### config.mk
export PLATFORM = asap7
export DESIGN_NAME = uart_rx_ctrl
export DESIGN_NICKNAME = d
export VERILOG_FILES = /design/src/rtl/uart_rx_ctrl.sv
export SDC_FILE = /design/constraint.sdc
export NUM_CORES = 1
export LEC_CHECK = 0
export ABC_AREA = 0
export BUFFER_PORTS_ARGS = -buffer_cell BUFx2_ASAP7_75t_R
export CORE_ASPECT_RATIO = 0.5
export CORE_MARGIN = 1
export CORE_UTILIZATION = 56
export CORNER = WC
export CTS_CLUSTER_SIZE = 12
export DETAILED_ROUTE_END_ITERATION = 6
export PLACE_DENSITY = 0.78
export SLEW_MARGIN = 5
export SYNTH_ARGS = -nofsm -noshare
export SYNTH_HDL_FRONTEND = slang
export SYNTH_SLANG_ARGS = --single-unit
### constraint.sdc
# times in ps, capacitances in fF
create_clock -name clk_i -period 880 [get_ports clk_i]
set_clock_uncertainty 5 [all_clocks]
set_input_delay 44 -clock clk_i [delete_from_list [all_inputs] [get_ports clk_i]]
set_output_delay 44 -clock clk_i [all_outputs]
set_load 10 [all_outputs]
### src/rtl/uart_rx_ctrl.sv
// UART receive sequencer: synchronises rx, times mid-bit sampling from a latched
// divisor, assembles 8N1 bytes and presents them through a valid/ready holding register.
module uart_rx_ctrl #(
  parameter int BAUD_W = 20
) (
  input  logic              clk_i,
  input  logic              rst_i,
  input  logic              rx_en_i,
  input  logic [BAUD_W-1:0] baud_i,
  input  logic              rx_in_i,
  input  logic              rx_ready_i,
  output logic [7:0]        rx_data_o,
  output logic              rx_valid_o,
  output logic              frame_err_o,
  output logic              overrun_o,
  output logic              busy_o,
  output logic [3:0]        bit_cnt_out_o
);

  typedef enum logic [1:0] {IDLE, START, DATA, STOP} state_t;

  localparam logic [BAUD_W-1:0] ONE = BAUD_W'(1);

  state_t            state_q;
  logic              sync1_q, rxs_q, rxs_dly_q;
  logic [BAUD_W-1:0] bcnt_q, bdiv_q;
  logic [3:0]        bidx_q;
  logic [7:0]        shift_q, rx_data_q;
  logic              rx_valid_q, frame_err_q, overrun_q;

  logic half_hit, bit_hit, reg_free;

  assign half_hit = (bcnt_q == ((bdiv_q >> 1) - ONE));
  assign bit_hit  = (bcnt_q == (bdiv_q - ONE));
  // Holding register is free when empty or being drained on this same edge.
  assign reg_free = !rx_valid_q || rx_ready_i;

  // Handshake: a byte moves on every edge with rx_valid_o & rx_ready_i; rx_data_o
  // is stable while rx_valid_o is high and no transfer happens.
  always_ff @(posedge clk_i) begin
    if (!rst_i) begin
      state_q     <= IDLE;
      sync1_q     <= 1'b1;
      rxs_q       <= 1'b1;
      rxs_dly_q   <= 1'b1;
      bcnt_q      <= '0;
      bdiv_q      <= '0;
      bidx_q      <= '0;
      shift_q     <= '0;
      rx_data_q   <= '0;
      rx_valid_q  <= 1'b0;
      frame_err_q <= 1'b0;
      overrun_q   <= 1'b0;
    end else begin
      sync1_q     <= rx_in_i;
      rxs_q       <= sync1_q;
      rxs_dly_q   <= rxs_q;
      frame_err_q <= 1'b0;
      overrun_q   <= 1'b0;
      if (rx_valid_q && rx_ready_i) rx_valid_q <= 1'b0;

      case (state_q)
        IDLE: begin
          bcnt_q <= '0;
          bidx_q <= '0;
          if (rx_en_i && rxs_dly_q && !rxs_q) begin
            bdiv_q  <= baud_i;
            state_q <= START;
          end
        end
        START: begin
          if (!rx_en_i) begin
            state_q <= IDLE;
          end else if (half_hit) begin
            bcnt_q  <= '0;
            bidx_q  <= '0;
            state_q <= rxs_q ? IDLE : DATA;
          end else begin
            bcnt_q <= bcnt_q + ONE;
          end
        end
        DATA: begin
          if (!rx_en_i) begin
            bidx_q  <= '0;
            state_q <= IDLE;
          end else if (bit_hit) begin
            shift_q <= {rxs_q, shift_q[7:1]};
            bidx_q  <= bidx_q + 4'd1;
            bcnt_q  <= '0;
            if (bidx_q == 4'd7) state_q <= STOP;
          end else begin
            bcnt_q <= bcnt_q + ONE;
          end
        end
        STOP: begin
          if (!rx_en_i) begin
            bidx_q  <= '0;
            state_q <= IDLE;
          end else if (bit_hit) begin
            bidx_q  <= '0;
            bcnt_q  <= '0;
            state_q <= IDLE;
            if (!rxs_q) begin
              frame_err_q <= 1'b1;
            end else if (reg_free) begin
              rx_data_q  <= shift_q;
              rx_valid_q <= 1'b1;
            end else begin
              overrun_q <= 1'b1;
            end
          end else begin
            bcnt_q <= bcnt_q + ONE;
          end
        end
        default: state_q <= IDLE;
      endcase
    end
  end

  assign rx_data_o     = rx_data_q;
  assign rx_valid_o    = rx_valid_q;
  assign frame_err_o   = frame_err_q;
  assign overrun_o     = overrun_q;
  assign busy_o        = (state_q != IDLE);
  assign bit_cnt_out_o = bidx_q;

endmodule

==> results by group, run 1 <==
Clock network
  – Cts repair resizes: 0
  – Post-CTS Setup Bufs: 0
  – Cts hold-fix bufs: 23
  – CTS H-Tree Depth: 3
  – Clock transition at path regs: ~35 ps
  – Clock Tree Buf Depth: 2
  – TritonCTS buffer count: 9
  – Root buffer cell: BUFx4
  – Skew-Pair Late Insertion Delay: 94 ps
  – CTS tree: done
  – Sink Count: around 70

Timing
  – Unrepaired setup endpoints after global routing: false
  – WHS: 10.5 ps
  – Sum Neg Setup Slack: 0 ps
  – Final WS setup: around 110 ps
  – Worst-margin pin slew: between 200 and 250 ps
  – Final setup vio count: 0
  – Slew headroom: 24.4%
  – Maximum clock rate: 1290 MHz
  – Final Hold Fails: 0
  – Fin crit share: between 80% and 90%
  – Slew Limit Fails: 0
  – Tmin final: 772 ps

Die
  – Row count: 27
  – Core area: between 100 and 150 um^2
  – Initial core utilization: 58.9%
  – Full die area: 166 um^2
  – Die height: just under 10 um
  – Die width: between 15 and 20 um
  – Top-Level Pins: 41

Synth
  – Sequential area share after synthesis: between 30% and 40%
  – Post-synth top area cell: DFFHQNx1
  – Avg Cell Area, Syn: around 0.12 um^2
  – Mapped cell area: 65.1 um^2
  – Area contributors post-synth: DFFHQNx1 (30%), OA211x2 (8.4%), NAND2x1 (8.1%)
  – Yosys top cell area share: 30.4%
  – Synth Instances: 529
  – #FFs+latches synth: 68
  – Syn_nets: 554
  – Yosys warnings: 1
  – Netlist cell types: 31

Hold path
  – Worst hold path depth: 4
  – Worst Hold Class: in -> reg

Place
  – Placed instance area: 64.6 um^2
  – Worst slack, placed: 116 ps
  – IO buf count: 40
  – GPL Wtd Cong: 0.567
  – DP HPWL: 779 um

Detailed routing
  – Iter 0 DRT Violations: 140
  – Total iterations of the first detailed-routing run: 4
  – Vias: 4,364
  – Final antenna-violating net count: 0
  – DR WL/cell: ~1.8 um
  – # DRC: 0
  – WL M2: 455 um
  – M4 WL post-DR: about 100 um
  – Wirelength, routed: 1080 um
  – M3 wire length: roughly 500 um
  – Via density: 7.33

Setup path
  – Crit path arrival time: 840 ps
  – Instance count on the critical path: 9
  – Critical path startpoint category: flip-flop
  – Setup crit end kind: flip-flop
  – Critical Path, Cell by Cell: OR2x2, OR5x1, OR3x1, OR4x1, OR3x1, OR5x1, OR4x1, XOR2x2, AND2x2
  – WS Path Type: reg -> reg
  – Delay-heaviest family, CP: simple AND/OR/NAND/NOR gates
  – Required time worst endpoint: approximately 950 ps
  – Worst stage delay on the critical path: 115 ps
  – Max Fanout on Critical Path: 7
  – CP Buf/Inv Count: 0
  – Reg2reg setup slack: between 100 and 150 ps
  – Worst reg2reg path depth: 9
  – Slowest cell on crit path: DFFHQNx1

Power and ir drop
  – Leakage: 959 nW
  – Cell Pwr Density: 2690 mW/mm^2
  – Peak supply drop: ~1.2 mV

GRT
  – Total GRT Usage: 8.19%
  – Largest net degree at the start of global routing: 38
  – Total grt overflow: 0
  – Number of global-route vias before repair: 3,953
  – First-pass GRT wire length: 1750 um

Run
  – Maxcap violations: 0

Layout
  – Layout Nets: 562
  – Area grow syn2layout: 5.31%
  – Share of cells above drive strength 1: 44.2%
  – Number of diodes: 0
  – Final instance area: 68.6 um^2

Status
  – Status: completed
## cell usage in the layout, fill, tap and decap left out, types with 3 or more instances in the layout
cell type	instances
AND2x2	23
AND3x1	41
AND4x1	18
AND5x1	11
AO21x1	15
AO32x1	3
AOI21x1	6
BUFx2	76
BUFx4	9
DFFHQNx1	68
INVx1	40
NAND2x1	60
NOR2x1	7
NOR3x1	5
OA211x2	47
OA21x2	9
OAI21x1	4
OR2x2	11
OR3x1	13
OR4x1	3
XNOR2x2	30
XOR2x2	25
## worst register-to-register path: cells and delay by family (launching register included)
kind | cells | stage delay [ps]
xor+xnor | 1 | 54
flops | 1 | 115
simple gates | 8 | 580
## cell families after synthesis
| kind of cell | synth area share [%] |
|---|---|
| AO/OA/AOI/OAI | 16.1 |
| buffers and inverters | 11.8 |
| XOR/XNOR | 13.5 |
| flip-flops | 30.4 |
| AND/OR/NAND/NOR | 28.2 |
## state kept, by name (all words and copies together), names as in the netlist
name           flops
shift_q            8
rxs_dly_q          1
bcnt_q            20
state_q            2
sync1_q            1
rx_data_o          8
bdiv_q            20
rx_valid_o         1
rxs_q              1
frame_err_o        1
bit_cnt_out_o      4
overrun_o          1
## synthesized netlist by cell type (all sizes together)
library cell and n:
AO21 15, XOR2 25, OAI22 1, OA211 47, AND5 11, XNOR2 30
OR4 3, AO32 3, AO221 1, DFFHQN 68, NOR3 5, AO31 1
OR2 11, OAI21 4, OR5 2, OA221 1, NAND2 60, AND3 41
AND2 23, NOR2 7, AND4 18, AOI21 6, OR3 13, INV 40
NAND3 2, OA21 9, AOI211 2, OA22 1, BUF 79
## report_power, final
group | internal (W) | leakage [nW] | switching, W
Combinational | 0.0000243 | 742 | 0.0000182
Sequential | 0.0000738 | 174 | 0.00000249
Clock | 0.0000373 | 43.1 | 0.0000274
Total | 0.000135 | 959 | 0.0000481
## routing by layer
metal  global-route usage, %  share of wire (%)  up-vias
M1                         -                  -     1781
M2                      19.2                 42     2339
M3                      15.2                 45      205
M4                      2.98                9.6       39
M5                      2.53                3.0        0
M6                         0                  0        0
M7                         0                  0        -
## cell type report
| cell class | instances | area, um^2 |
|---|---|---|
| timing repair buffer | 76 | 5.54 |
| clock buffer | 12 | 2.00 |
| fill | 531 | 42.0 |
| sequential | 68 | 19.8 |
| clock inverter | 3 | 0.262 |
| tap | 54 | 1.57 |
| inverter | 40 | 1.75 |
| multi-input combinational | 342 | 37.6 |
## through the flow
step	utilization [%]	std cells	power (W)
floorplan	-	529	0.000118
global placement	58.4	556	0.000121
detailed placement	58.4	556	0.000121
CTS	61.9	594	0.000185
global route	62.0	595	0.000189
finish	62.0	595	0.000184
## path summary, 6_finish.rpt
kind	start	end
setup / recovery	bcnt_q[1]	bcnt_q[19]
hold / removal	rx_ready_i	overrun_o
setup reg to reg	bcnt_q[1]	bcnt_q[19]
hold reg to reg	sync1_q	rxs_q
Power figures use the tool's default switching activity.
==> run 2, diff against run 1 <==
- CORE_ASPECT_RATIO: 0.5 -> 1.4
==> run 2 against run 1 <==
Net effect:
- combinational power barely moved
- final area rose by 1.8%
- count of clock-buffer cells in the layout rose by 3
- sequential power barely moved
- non-clock buffer count fell by 5
- critical path depth did not move
- hold slack improved by 0.31 ps
- sequential share of layout area fell by 0.52 points
- critical path type unchanged
==> results by group, run 2 (synthesis results as in run 1) <==
Layout
  – Fill cell total of the finished layout: 579 (+9.0%)
  – Reg area: 19.8 um^2 (unchanged)
  – Final instance area: 69.9 um^2 (+1.8%)
  – Most frequent cells in the layout: BUFx2 (71), DFFHQNx1 (68), NAND2x1 (60), OA211x2 (47), AND3x1 (41)
  – Layout Nets: 557 (-0.89%)
  – Commonest non-fill, non-tap cell in the layout: BUFx2
  – Area occupied by multi-input gates: 37.6 um^2 (unchanged)
  – Largest regs: bcnt_q (20), bdiv_q (20)
  – Number of diodes: 0 (unchanged)
  – Share of cells above drive strength 1: 43.8% (-0.42 points)
  – Area grow syn2layout: 7.23%

Place
  – IO buf count: 40 (unchanged)
  – DP HPWL: 845 um (+8.5%)
  – Placed instance area: 65.4 um^2 (+1.3%)
  – GPL Wtd Cong: 0.569 (+0.49%)

Timing
  – Slew headroom: 14.2% (-10 points)
  – Fin crit share: 88.9% (+1.2 points)
  – Tmin final: 783 ps (+10.3 ps)
  – Unrepaired setup endpoints after global routing: false
  – Slew Limit Fails: 0 (unchanged)
  – Final setup vio count: 0 (unchanged)
  – Final Hold Fails: 0 (unchanged)
  – Worst-margin pin slew: 275 ps (+32.6 ps)
  – Sum Neg Setup Slack: 0 ps (unchanged)
  – Maximum clock rate: 1280 MHz (-1.3%)

Detailed routing
  – Iter 0 DRT Violations: 68 (-51%)
  – Total iterations of the first detailed-routing run: 3 (-1)
  – # DRC: 0 (unchanged)
  – Final antenna-violating net count: 0 (unchanged)
  – Vias: 4,443 (+1.8%)
  – DR WL/cell: 1.80 um (-1.0%)
  – Wirelength, routed: 1130 um (+4.6%)
  – Via density: 7.06 (-3.7%)

Setup path
  – Max Fanout on Critical Path: 8 (+1)
  – Worst stage delay on the critical path: 124 ps (+8 ps)
  – CP Buf/Inv Count: 0 (unchanged)
  – Worst reg2reg path depth: 9 (unchanged)
  – Instance count on the critical path: 9 (unchanged)
  – Crit path arrival time: 851 ps (+11 ps)
  – Delay-heaviest family, CP: simple AND/OR/NAND/NOR gates
  – WS Path Type: reg -> reg
  – Slowest cell on crit path: DFFHQNx1
  – Setup crit end kind: flip-flop
  – Required time worst endpoint: 949 ps (about the same)
  – Critical Path, Cell by Cell: AOI21x1, OR5x1, OR3x1, OR4x1, OR3x1, OR5x1, OR4x1, XOR2x2, AND2x2
  – Critical path startpoint category: flip-flop

GRT
  – Number of global-route vias before repair: 4,177 (+5.7%)
  – First-pass GRT wire length: 1850 um (+5.5%)
  – GRT M2 Usage: 16.7% (-2.5 points)
  – M4 Use GR: 2.46% (-0.52 points)
  – GR peak layer: M3
  – Total GRT Usage: 8.71% (+0.52 points)
  – Largest net degree at the start of global routing: 53 (+39%)
  – Total grt overflow: 0 (unchanged)
  – M3 GRT Util: 19.7% (+4.5 points)

Die
  – Initial core utilization: 57.8% (-1.1 points)
  – Row count: 46 (+70%)
  – Die height: 14.8 um (+53%)
  – Die width: 11.1 um (-36%)
  – Full die area: 164 um^2 (-1.2%)
  – Core area: 113 um^2 (+1.9%)
  – Top-Level Pins: 41 (unchanged)

Clock network
  – TritonCTS buffer count: 9 (unchanged)
  – CTS H-Tree Depth: 3 (unchanged)
  – CTS tree: done
  – Clock transition at path regs: 35 ps (about the same)
  – Sink Count: 68 (unchanged)
  – Cts repair resizes: 0 (unchanged)
  – Skew-Pair Late Insertion Delay: 93 ps (about the same)
  – Clock Tree Buf Depth: 2 (unchanged)
  – Root buffer cell: BUFx4

Hold path
  – Worst Hold Class: in -> reg
  – Worst hold path depth: 4 (unchanged)

Power and ir drop
  – Total design power: 0.000195 W (+5.8%)
  – Switching share of power: 24.4% (-1.6 points)
  – Logic pwr share: 22.1% (-1.3 points)
  – P_int: 0.000147 W (+8.2%)
  – Peak supply drop: 0.927 mV (-21%)
  – Leakage: 964 nW (+0.46%)
  – P_sw: 0.0000477 W (-0.70%)
  – Clock Power Share: 38.6% (+3.5 points)
  – Share of total power in sequential cells: 39.3% (-2.2 points)
  – Cell Pwr Density: 2790 mW/mm^2 (+3.9%)

Status
  – Status: completed

Run
  – Maxcap violations: 0 (unchanged)
==> run 2: cell type report <==
cell class | instances | area share (%)
Clock inverter | 1 | 0.146
Sequential cell | 68 | 28.4
Inverter | 40 | 2.50
Timing Repair Buffer | 71 | 7.41
Tap cell | 92 | 3.84
Clock buffer | 15 | 3.82
Multi-Input combinational cell | 342 | 53.9
==> run 2: path summary, 6_finish.rpt <==
| check | end | from | slack, ps |
|---|---|---|---|
| setup / recovery | bcnt_q[19] | state_q[0] | 97 |
| hold / removal | overrun_o | rx_ready_i | 11 |
| setup reg to reg | bcnt_q[19] | state_q[0] | 97 |
| hold reg to reg | rxs_q | sync1_q | 63 |
==> run 2: what timing repair did <==
action / CTS / global route
setup buffers: 0 / 0
endpoints found under the hold margin: 23 / 1
hold buffers: 22 / 1
==> run 2: per-layer routing <==
| layer | part of all wire (%) | wire (um) |
|---|---|---|
| M7 | 0 | 0 |
| M6 | 0 | 0 |
| M5 | 3.8 | 43 |
| M4 | 6.2 | 70 |
| M3 | 55 | 628 |
| M2 | 34 | 390 |
==> run 2: metrics by stage <==
step	util (%)	std cells	worst slack, ps	hold WS [ps]
floorplan	-	529	153	55.4
global placement	58.0	590	111	65.0
detailed placement	58.0	590	105	66.0
CTS	61.9	628	103	2.63
global route	62.0	629	76.5	4.95
finish	62.0	629	97.5	10.8
==> run 2: power groups by stage <==
stage	Combinational, W	Sequential (W)	Clock (W)
2_1_floorplan	0.0000400	0.0000779	0
3_3_place_gp	0.0000410	0.0000795	0
3_5_place_dp	0.0000414	0.0000796	0
4_1_cts	0.0000429	0.0000767	0.0000758
5_1_grt	0.0000448	0.0000768	0.0000781
6_report	0.0000431	0.0000767	0.0000754
==> run 2: tightest hold or removal path, cell delays in order <==
cell,delay [ps]
BUFx2,19
BUFx2,23
NOR2x1,17
AND4x1,29
==> run 3, diff against run 2 <==
- BUFFER_PORTS_ARGS: -buffer_cell BUFx2_ASAP7_75t_R -> default
- DONT_BUFFER_PORTS: default -> 1
- PLACE_DENSITY: 0.78 -> 0.75
- SLEW_MARGIN: 5 -> 0
==> run 3 against run 2 <==
Net effect:
- clock power shrank 34%
- final area decreased by 3.0%
- sequential power barely moved
- combinational power shrank 1%
- register-to-register slack better by 2 ps
- critical path depth unchanged
- final cell count fell by 2.2%
- largest cell class unchanged
==> results by group, run 3 (synthesis results as in run 1) <==
Detailed routing
  – Via density: 7.01 (-0.81%)
  – Iter 0 DRT Violations: 99 (+46%)
  – # DRC: 0 (unchanged)
  – Wirelength, routed: 1160 um (+2.0%)
  – WL M2: 402 um (+3.1%)
  – Top sig layer: M5
  – Total iterations of the first detailed-routing run: 3 (unchanged)
  – M4 WL post-DR: 79 um (+13%)
  – M3 wire length: 634 um (+0.96%)
  – DR WL/cell: 1.88 um (+4.4%)
  – Vias: 4,309 (-3.0%)
  – Final antenna-violating net count: 0 (unchanged)

GRT
  – First-pass GRT wire length: 1870 um (+0.97%)
  – Total GRT Usage: 8.82% (+0.11 points)
  – Total grt overflow: 0 (unchanged)
  – Number of global-route vias before repair: 4,076 (-2.4%)
  – Largest net degree at the start of global routing: 52 (-1.9%)

Layout
  – Area occupied by multi-input gates: 37.6 um^2 (unchanged)
  – Largest regs: bcnt_q (20), bdiv_q (20)
  – Reg area: 19.8 um^2 (unchanged)
  – Commonest non-fill, non-tap cell in the layout: DFFHQNx1
  – Area grow syn2layout: 4.03%
  – Most frequent cells in the layout: DFFHQNx1 (68), NAND2x1 (60), BUFx2 (56), OA211x2 (47), AND3x1 (41)
  – Number of diodes: 0 (unchanged)
  – Layout Nets: 543 (-2.5%)
  – Fill cell total of the finished layout: 601 (+3.8%)
  – Share of cells above drive strength 1: 42.3% (-1.5 points)

Die
  – Die height: 14.8 um (unchanged)
  – Row count: 46 (unchanged)
  – Full die area: 164 um^2 (unchanged)
  – Top-Level Pins: 41 (unchanged)
  – Core area: 113 um^2 (unchanged)
  – Initial core utilization: 57.8% (unchanged)
  – Die width: 11.1 um (unchanged)

Power and ir drop
  – Leakage: 929 nW (-3.6%)
  – Total design power: 0.000169 W (-13%)
  – Peak supply drop: 0.896 mV (-3.4%)
  – Cell Pwr Density: 2490 mW/mm^2 (-11%)

Clock network
  – Post-CTS Setup Bufs: 0 (unchanged)
  – CTS tree: done
  – Root buffer cell: BUFx4
  – CTS H-Tree Depth: 3 (unchanged)
  – Sink Count: 68 (unchanged)
  – TritonCTS buffer count: 9 (unchanged)
  – Skew-Pair Late Insertion Delay: 93 ps (about the same)
  – Clock Tree Buf Depth: 2 (unchanged)
  – Clock transition at path regs: 35 ps (about the same)

Status
  – Status: completed

Timing
  – Final setup vio count: 0 (unchanged)
  – Slew headroom: 21.7% (+7.5 points)
  – Final Hold Fails: 0 (unchanged)
  – Worst-margin pin slew: 251 ps (-24.1 ps)
  – Unrepaired setup endpoints after global routing: false
  – Tmin final: 780 ps (-2.09 ps)
  – Fin crit share: 88.7% (-0.24 points)
  – Maximum clock rate: 1280 MHz (+0.27%)
  – Slew Limit Fails: 0 (unchanged)
  – Sum Neg Setup Slack: 0 ps (unchanged)

Setup path
  – Max Fanout on Critical Path: 8 (unchanged)
  – Setup crit end kind: flip-flop
  – Crit path arrival time: 849 ps (-2 ps)
  – Required time worst endpoint: 948 ps (about the same)
  – Critical path startpoint category: flip-flop
  – WS Path Type: reg -> reg

Hold path
  – Worst Hold Class: in -> reg

Place
  – GPL Wtd Cong: 0.591 (+3.7%)
  – DP HPWL: 828 um (-2.0%)
  – IO buf count: 0 (-100%)

Run
  – Maxcap violations: 0 (unchanged)
-- run 3: changes by cell type in the layout (fill, tap and decap cells not counted), sizes merged --
cell,previous run,this run
BUF,86,67
INV,41,46
-- run 3: worst paths after layout --
check / start / endpoint / slack (ps) / cells after the start
setup reg to reg: state_q[0] / bcnt_q[19] / 100 / 9
hold / removal: rx_en_i / bit_cnt_out_o[2] / 7 / 3
hold reg to reg: sync1_q / rxs_q / 66 / 1
setup / recovery: state_q[0] / bcnt_q[19] / 100 / 9
-- run 3: metrics by stage --
step	hold WS, ps	instance area (um^2)	cells	worst slack (ps)	utilization [%]
floorplan	55.4	65.1	529	153	-
global placement	34.4	62.6	551	113	55.5
detailed placement	35.0	62.6	551	106	55.5
CTS	2.42	67.7	614	105	60.1
global route	2.23	67.8	615	76.2	60.1
finish	7.34	67.8	615	99.6	60.1
-- run 3: cell type report --
cell class	count	share of cell area, %
Multi-Input combinational cell	342	55.6
Timing Repair Buffer	57	6.15
Clock inverter	6	0.839
Clock buffer	10	1.66
Inverter	40	2.58
Sequential cell	68	29.3
Tap cell	92	3.96
-- run 3: repair_timing --
action	4_1_cts	5_1_grt
resized for setup	0	0
hold buffers	47	1
hold endpoints to repair	49	1
-- run 3: critical path: stages (launching register included) --
cell and delay (ps):
DFFHQNx1 123, AOI21x1 57, OR5x1 97, OR3x1 72, OR4x1 81, OR3x1 70, OR5x1 100, OR4x1 72
XOR2x2 54, AND2x2 29
-- run 3: metal layers --
metal / global-route usage [%] / vias to the layer above
M5: 2.90 / 0
M6: 0 / 0
M2: 16.7 / 2310
M1: - / 1744
M4: 2.31 / 39
M3: 20.4 / 216
M7: 0 / -
-- run 3: power breakdown --
| group | switching, W | internal, W | leakage (nW) |
|---|---|---|---|
| logic | 0.0000181 | 0.0000237 | 726 |
| registers | 0.00000253 | 0.0000738 | 174 |
| clock network | 0.0000286 | 0.0000213 | 28.6 |
